**src/rtl/mem_port_arbiter.sv**
```systemverilog
// Two-port round-robin arbiter onto a single registered cpu32e2 memory bus.
// In-order read responses are routed back to their requester through a tag FIFO.
module mem_port_arbiter #(
    parameter int unsigned ADDR_W  = 30,
    parameter int unsigned DATA_W  = 32,
    parameter int unsigned MAX_OUT = 4
) (
    input  logic              clk,
    input  logic              reset_n,
    input  logic [5:0]        rq0_cmd,
    input  logic [ADDR_W-1:0] rq0_addr,
    input  logic [DATA_W-1:0] rq0_wdata,
    output logic              rq0_ready,
    output logic              rq0_rvalid,
    input  logic [5:0]        rq1_cmd,
    input  logic [ADDR_W-1:0] rq1_addr,
    input  logic [DATA_W-1:0] rq1_wdata,
    output logic              rq1_ready,
    output logic              rq1_rvalid,
    output logic [DATA_W-1:0] rd_data,
    output logic [5:0]        mem_cmd,
    output logic [ADDR_W-1:0] mem_addr,
    output logic [DATA_W-1:0] mem_wdata,
    input  logic              mem_wait,
    input  logic              mem_rvalid,
    input  logic [DATA_W-1:0] mem_rdata,
    output logic              err
);

    localparam logic [5:0] CmdNoOp = 6'b000000;
    localparam logic [5:0] CmdRead = 6'b100000;
    localparam int unsigned PtrW   = $clog2(MAX_OUT);
    localparam int unsigned CntW   = $clog2(MAX_OUT) + 1;

    function automatic logic cmd_legal(input logic [5:0] c);
        case (c)
            6'b000000, 6'b100000,
            6'b011111, 6'b011100, 6'b010011,
            6'b011000, 6'b010100, 6'b010010, 6'b010001: return 1'b1;
            default:                                     return 1'b0;
        endcase
    endfunction

    logic [5:0]        mem_cmd_q, mem_cmd_d;
    logic [ADDR_W-1:0] mem_addr_q, mem_addr_d;
    logic [DATA_W-1:0] mem_wdata_q, mem_wdata_d;
    logic              last_grant_q, last_grant_d;
    logic [CntW-1:0]   count_q, count_d;
    logic [PtrW-1:0]   rd_ptr_q, rd_ptr_d, wr_ptr_q, wr_ptr_d;
    logic [MAX_OUT-1:0] tags_q, tags_d;

    logic legal0, legal1, slot_free, pop, push, read_room;
    logic elig0, elig1, gnt0, gnt1;

    always_comb begin
        legal0    = cmd_legal(rq0_cmd);
        legal1    = cmd_legal(rq1_cmd);
        slot_free = (mem_cmd_q == CmdNoOp) || !mem_wait;
        pop       = mem_rvalid && (count_q != '0);
        // A same-cycle pop frees the entry the new read will occupy.
        read_room = (count_q < CntW'(MAX_OUT)) || pop;

        elig0 = reset_n && slot_free && legal0 && (rq0_cmd != CmdNoOp) &&
                ((rq0_cmd != CmdRead) || read_room);
        elig1 = reset_n && slot_free && legal1 && (rq1_cmd != CmdNoOp) &&
                ((rq1_cmd != CmdRead) || read_room);

        gnt0 = elig0 && (!elig1 || last_grant_q);
        gnt1 = elig1 && !gnt0;
        push = (gnt0 && (rq0_cmd == CmdRead)) || (gnt1 && (rq1_cmd == CmdRead));
    end

    always_comb begin
        mem_cmd_d    = mem_cmd_q;
        mem_addr_d   = mem_addr_q;
        mem_wdata_d  = mem_wdata_q;
        last_grant_d = last_grant_q;
        if (slot_free) begin
            if (gnt0) begin
                mem_cmd_d    = rq0_cmd;
                mem_addr_d   = rq0_addr;
                mem_wdata_d  = rq0_wdata;
                last_grant_d = 1'b0;
            end else if (gnt1) begin
                mem_cmd_d    = rq1_cmd;
                mem_addr_d   = rq1_addr;
                mem_wdata_d  = rq1_wdata;
                last_grant_d = 1'b1;
            end else begin
                mem_cmd_d = CmdNoOp;
            end
        end
    end

    always_comb begin
        tags_d   = tags_q;
        wr_ptr_d = wr_ptr_q;
        rd_ptr_d = rd_ptr_q;
        count_d  = count_q;
        if (push) begin
            tags_d[wr_ptr_q] = gnt1;
            wr_ptr_d         = wr_ptr_q + 1'b1;
        end
        if (pop) begin
            rd_ptr_d = rd_ptr_q + 1'b1;
        end
        case ({push, pop})
            2'b10:   count_d = count_q + 1'b1;
            2'b01:   count_d = count_q - 1'b1;
            default: count_d = count_q;
        endcase
    end

    always_ff @(posedge clk or negedge reset_n) begin
        if (!reset_n) begin
            mem_cmd_q    <= CmdNoOp;
            mem_addr_q   <= '0;
            mem_wdata_q  <= '0;
            last_grant_q <= 1'b1;
            count_q      <= '0;
            rd_ptr_q     <= '0;
            wr_ptr_q     <= '0;
            tags_q       <= '0;
        end else begin
            mem_cmd_q    <= mem_cmd_d;
            mem_addr_q   <= mem_addr_d;
            mem_wdata_q  <= mem_wdata_d;
            last_grant_q <= last_grant_d;
            count_q      <= count_d;
            rd_ptr_q     <= rd_ptr_d;
            wr_ptr_q     <= wr_ptr_d;
            tags_q       <= tags_d;
        end
    end

    // Combinational outputs are gated so they read as idle while reset is held.
    always_comb begin
        mem_cmd    = mem_cmd_q;
        mem_addr   = mem_addr_q;
        mem_wdata  = mem_wdata_q;
        rq0_ready  = gnt0;
        rq1_ready  = gnt1;
        rd_data    = mem_rdata;
        rq0_rvalid = pop && !tags_q[rd_ptr_q];
        rq1_rvalid = pop && tags_q[rd_ptr_q];
        err        = reset_n && (!legal0 || !legal1 || (mem_rvalid && (count_q == '0)));
    end

endmodule

```
**config.mk**
```make
export PLATFORM = asap7
export DESIGN_NAME = mem_port_arbiter
export DESIGN_NICKNAME = d
export VERILOG_FILES = /design/src/rtl/mem_port_arbiter.sv
export SDC_FILE = /design/constraint.sdc
export NUM_CORES = 1
export LEC_CHECK = 0
export BUFFER_PORTS_ARGS = -buffer_cell BUFx2_ASAP7_75t_R
export CORE_UTILIZATION = 42
export CORNER = TC
export DETAILED_ROUTE_END_ITERATION = 8
export PLACE_DENSITY_LB_ADDON = 0.08
export SLEW_MARGIN = 20
export SYNTH_ARGS = -nofsm -noshare
export SYNTH_HDL_FRONTEND = slang
export SYNTH_SLANG_ARGS = --single-unit
export TNS_END_PERCENT = 30
```
**constraint.sdc**
```tcl
# times in ps, capacitances in fF
create_clock -name clk -period 310 [get_ports clk]
set_input_delay 15.5 -clock clk [delete_from_list [all_inputs] [get_ports clk]]
set_output_delay 15.5 -clock clk [all_outputs]
set_load 5 [all_outputs]
```
---- After elaboration in Yosys (flattened, before gate mapping) ----
Cells that the tools add are included.
word-level totals
  flip-flop bits (word level) ............. 80
  input port bits ......................... 172
  output and inout port bits .............. 105
  word-level logic and storage cells ...... 95
operators by class
  add/sub/neg operators ................... 4
  $lt $le $gt $ge ......................... 4
  equal/unequal tests ..................... 20
  muxes and demuxes ....................... 16
  reductions and logical operators ........ 43
operator list
  kind                   count
  $eq A6 B5 Y1 const B   14
  $mux W32               2
  $mux W30               2
  $logic_not A6 Y1       3
  $reduce_or A9 Y1       2
  $logic_and A1 B1 Y1    17
  $eq A6 B6 Y1 const B   2
  $mux W6                2
  $ne A6 B6 Y1 const B   2
  $reduce_bool A6 Y1     2
  $logic_or A1 B1 Y1     8
  $logic_not A1 Y1       6
  $lt A2 B3 Y1 const B   2
  $mux W1                6
  $pmux W3 S2            1
  $add A2 B1 Y2 const B  2
  $bwmux W4              1
  $reduce_bool A2 Y1     2
  $add A3 B1 Y3 const B  1
  $logic_not A3 Y1       1
  $lt A3 B3 Y1 const B   1
  $reduce_bool A3 Y1     1
  $sub A3 B1 Y3 const B  1
  $bmux W1 S2            1
  5 further kinds        5

---- Longest topological paths before layout ----
  depth after elaboration ................. 15
  depth in mapped cells ................... 9
  gate-level depth less buffers ........... 8

---- Worst setup path after synthesis ----
No wires, ideal clock.
  kind .................................... register -> register
  start ................................... register count_q[2]
  end ..................................... register tags_q[0]
  library setup time ...................... 18.7 ps
  data arrival time ....................... 279.2 ps
  slack ................................... 12.1 ps
  cell stages (with the launch flop) ...... 10
  path buffers ............................ 1
  clock period less this slack ............ 297.9 ps
  cells stage by stage .................... DFFASRHQNx1 > OR2x2 > AND2x2 > OAI21x1 > AO211x2 > NAND2x2 > INVx2 > BUFx6f > AND4x1 > AO21x2
on the way
  longest elaborated chain between the ends .. 12
ends and longest elaborated chain
  what                                                  RTL line  text
  from (decl)                                           48        logic [CntW-1:0] count_q, count_d;
  from (signal assigned)                                129       count_q <= count_d;
  branches (longest 2 deep; another with $lt A3 B3 Y1)  --
  $logic_or A1 B1 Y1 (*)                                61        read_room = (count_q < CntW'(MAX_OUT)) || pop;
  $logic_or A1 B1 Y1                                    66        ((rq1_cmd != CmdRead) || read_room);
  $logic_and A1 B1 Y1                                   65        elig1 = reset_n && slot_free && legal1 && (rq1_cmd != CmdNoOp) &&
  $logic_not A1 Y1                                      68        gnt0 = elig0 && (!elig1 || last_grant_q);
  $logic_or A1 B1 Y1                                    68
  $logic_and A1 B1 Y1                                   68
  $logic_not A1 Y1                                      69        gnt1 = elig1 && !gnt0;
  $logic_and A1 B1 Y1                                   69
  $logic_and A1 B1 Y1                                   70        push = (gnt0 && (rq0_cmd == CmdRead)) || (gnt1 && (rq1_cmd == CmdRead));
  $logic_or A1 B1 Y1                                    70
  to (signal assigned)                                  132       tags_q <= tags_d;
  to (decl)                                             50        logic [MAX_OUT-1:0] tags_q, tags_d;
Every way passes the cells marked *.
A chain may end at the register's enable or synchronous reset.

---- Worst setup path in the final report ----
  start ................................... register mem_cmd_q[1], in the netlist mem_cmd[1]
  end ..................................... register mem_addr_q[6], in the netlist mem_addr[6]
on the way
  longest elaborated chain between the ends .. 13
ends and longest elaborated chain
  what                               RTL line  text
  from (decl)                        44        logic [5:0] mem_cmd_q, mem_cmd_d;
  from (signal assigned)             116       mem_cmd_q <= CmdNoOp;
  from (signal assigned)             125       mem_cmd_q <= mem_cmd_d;
  $logic_not A6 Y1 (*)               58        slot_free = (mem_cmd_q == CmdNoOp) || !mem_wait;
  $logic_or A1 B1 Y1 (*)             58
  $logic_and A1 B1 Y1                63, 65
  $logic_and A1 B1 Y1 (3 in series)  65
  $logic_not A1 Y1                   68
  $logic_or A1 B1 Y1                 68
  $logic_and A1 B1 Y1                68
  $logic_not A1 Y1                   69
  $logic_and A1 B1 Y1                69
  $reduce_bool A2 Y1 (no line)       --
  $reduce_and A2 Y1 (no line)        --
  to (signal assigned)               126       mem_addr_q <= mem_addr_d;
  to (decl)                          45        logic [ADDR_W-1:0] mem_addr_q, mem_addr_d;
Mark *: on every way between the ends. The rest lies on a longest branch, timed or not.

==> qor.yml <==
root_buffer: "BUFx4"
timing.final.ws_setup_ps: -20.7
fp.dieArea_um2: 209
numPortBuffers: 212
wl_m4_um: 206
worstPathArrival_ps: 391
grt_pass1_vias: 6002
max_cap_violations: 0
ys_seq_elements: 80
whs_path_depth: 3
gp_congestion: 0.568
reg2regPathDepth: 9
power.leakage_nw: 78.3
peakVddDrop_mv: 3.74
final_nets: 1145
ys_top_cells_by_area: "DFFASRHQNx1, AO221x2, NOR2x1, INVx1, BUFx2"
pre_cts_slack_ps: 0.997
maxUsedRoutingLayer: "M6"
synthesis.area_um2: 65.0
grt_pass1_wl_mm: 2.91
r2r_slack_ps: -21
grt_max_degree: 66
final_core_util: 0.706
synth_ff_type: "DFFASRHQNx1"
h-tree-depth: 3
start_util: 0.433
worstSetupEndpointType: "flip-flop"
die_h_um: 14.4
tightest_slew_ps: 208
finalPower_mw: 1.62
dp.cells: 768
insertion_delay_ps: 64
wl_m2_um: 649
vias: 6536
drc: 0
final.min_clock_period_ps: 331
ys_warn_count: 1
setup_viol: 52
clockBufferDepth: 2
first_pass_iters: 4
cts_sinks: 80
avgRoutedWirePerCell_um: 1.92
outcome: "complete, but fails checks"
stdcell_count: 1067
syn_avg_cell_area_um2: 0.153
coreArea_um2: 150
crit_required_ps: 370
grt_overflow: 0
crit_start: "mem_cmd[1]"
hold_path_class: "input pin to flip-flop"
synthArstFlopShare: 1.00
synth_top_area_frac: 0.466
synth_top_area_cell: "DFFASRHQNx1"
n_antenna_cell: 0
grtUsageTotal: 0.109
ioPinCount: 277
drt_iter0_markers: 220
slew_violations: 0
reg2reg_from: "mem_cmd[1]"
synth_common_cells: "DFFASRHQNx1, INVx1, NOR2x1, AO221x2, BUFx2"
critical_path.reg2reg.endpoint: "mem_addr[6]"
synthCells: 424
die_w_um: 14.4
ant_nets: 0
period_share: 1.07
ys_seq_area_frac: 0.466
crit_end: "mem_addr[6]"
hold_violations: 0
n_fill_cell: 773
path_class: "flip-flop to flip-flop"
powerDensity_mw_per_mm2: 15300
wl_mm: 2.05
num_rows: 45
clk_pin_slew_ps: 23
numCtsBuffers: 9
hold_slack_ps: 8.24
cts_tree: "done"
drive_above_1_share: 0.639
vias_per_cell: 6.13
critPathLaunchType: "flip-flop"
dp_hpwl_mm: 1.29
slew_headroom: 0.349
fin_skew_ps: 4.24
wl_m3_um: 986
cp_max_fo: 27
rsz0062_at_grt: "true"
fmax_ghz: 3.02
synth_cell_types: 38
yosysMostFrequentCell: "DFFASRHQNx1"
violations: "negative setup slack"
area_growth_pct: 63.1
## worst max-delay path: stages (launching register included)
cell,delay (ps)
DFFASRHQNx1,62
AND4x1,33
AO22x2,30
OAI21x1,19
AOI21x1,21
BUFx3,24
OR2x2,31
BUFx12f,26
NOR2x1,20
AO221x2,38
## placed cells by master (no fill, tap or decap), drive strengths merged, types with 3 or more instances in the layout
master | synthesis | layout
OR3 | 5 | 5
AO222 | 5 | 5
AO221 | 63 | 63
NOR2 | 65 | 65
XNOR2 | 5 | 5
AO21 | 10 | 10
AND2 | 8 | 8
BUF | 54 | 527
DFFASRHQN | 80 | 80
OAI21 | 6 | 6
OR2 | 3 | 3
AND4 | 5 | 5
NAND2 | 8 | 8
TIEHI | 1 | 80
AND3 | 6 | 6
INV | 80 | 81
## routing by layer
layer,vias to the layer above,global-route usage
M1,2437,-
M2,3380,0.220
M7,-,0
M3,494,0.218
M4,203,0.0319
M6,0,0.00366
M5,22,0.0668
## state kept, by name (all words and copies together) (netlist names)
| register | count |
|---|---|
| count_q | 3 |
| last_grant_q | 1 |
| mem_addr | 30 |
| mem_cmd | 6 |
| mem_wdata | 32 |
| rd_ptr_q | 2 |
| tags_q | 4 |
| wr_ptr_q | 2 |
## stage by stage
stage	area [µm²]	TNS (ps)
2_1_floorplan	68.5	0
3_3_place_gp	82.6	0
3_5_place_dp	82.6	0
4_1_cts	97.2	-35.1
5_1_grt	106	-744
6_report	106	-446
## what timing repair did
item                                   in CTS  in global routing
setup buffers                               7                  2
endpoints found under the hold margin      85                 63
gates cloned                                1                  0
pin swaps                                   4                  5
gates resized for setup                    14                  6
hold buffers                              159                115
setup endpoints to repair                   2                 67
## cell type report
cell class	count	area [µm²]	area share
inverters	80	3.53	0.0333
multi-input cells	209	25.3	0.238
repair buffers	513	39.1	0.368
tie cells	80	3.50	0.0330
flip-flops and latches	80	30.3	0.286
well taps	90	2.62	0.0247
clock buffers	14	1.68	0.0158
clock inverters	1	0.0875	0.000825
## cell families after synthesis
family | Yosys count | share of synthesized area
AND/OR/NAND/NOR | 106 | 0.150
buffers and inverters | 134 | 0.145
AO/OA/AOI/OAI | 97 | 0.224
XOR/XNOR | 6 | 0.0150
other | 1 | 0.000672
flip-flops | 80 | 0.466
## report_power, final
| part | switching, mW | internal [mW] | leakage (nW) |
|---|---|---|---|
| clock | 0.105 | 0.100 | 2.23 |
| sequential | 0.112 | 0.471 | 13.6 |
| combinational | 0.435 | 0.395 | 62.5 |
## worst min path at each step
| stage | startpoint | end | slack (ps) |
|---|---|---|---|
| CTS | rq0_addr[24] | mem_addr[24] | -24 |
| global route | rq1_wdata[31] | mem_wdata[31] | 4 |
| floorplan | reset_n | last_grant_q | -11 |
| detailed placement | mem_rdata[12] | rd_data[12] | 31 |
| global placement | mem_rdata[12] | rd_data[12] | 31 |
| finish | mem_wait | mem_cmd[4] | 8 |
Power figures use the tool's default switching activity.
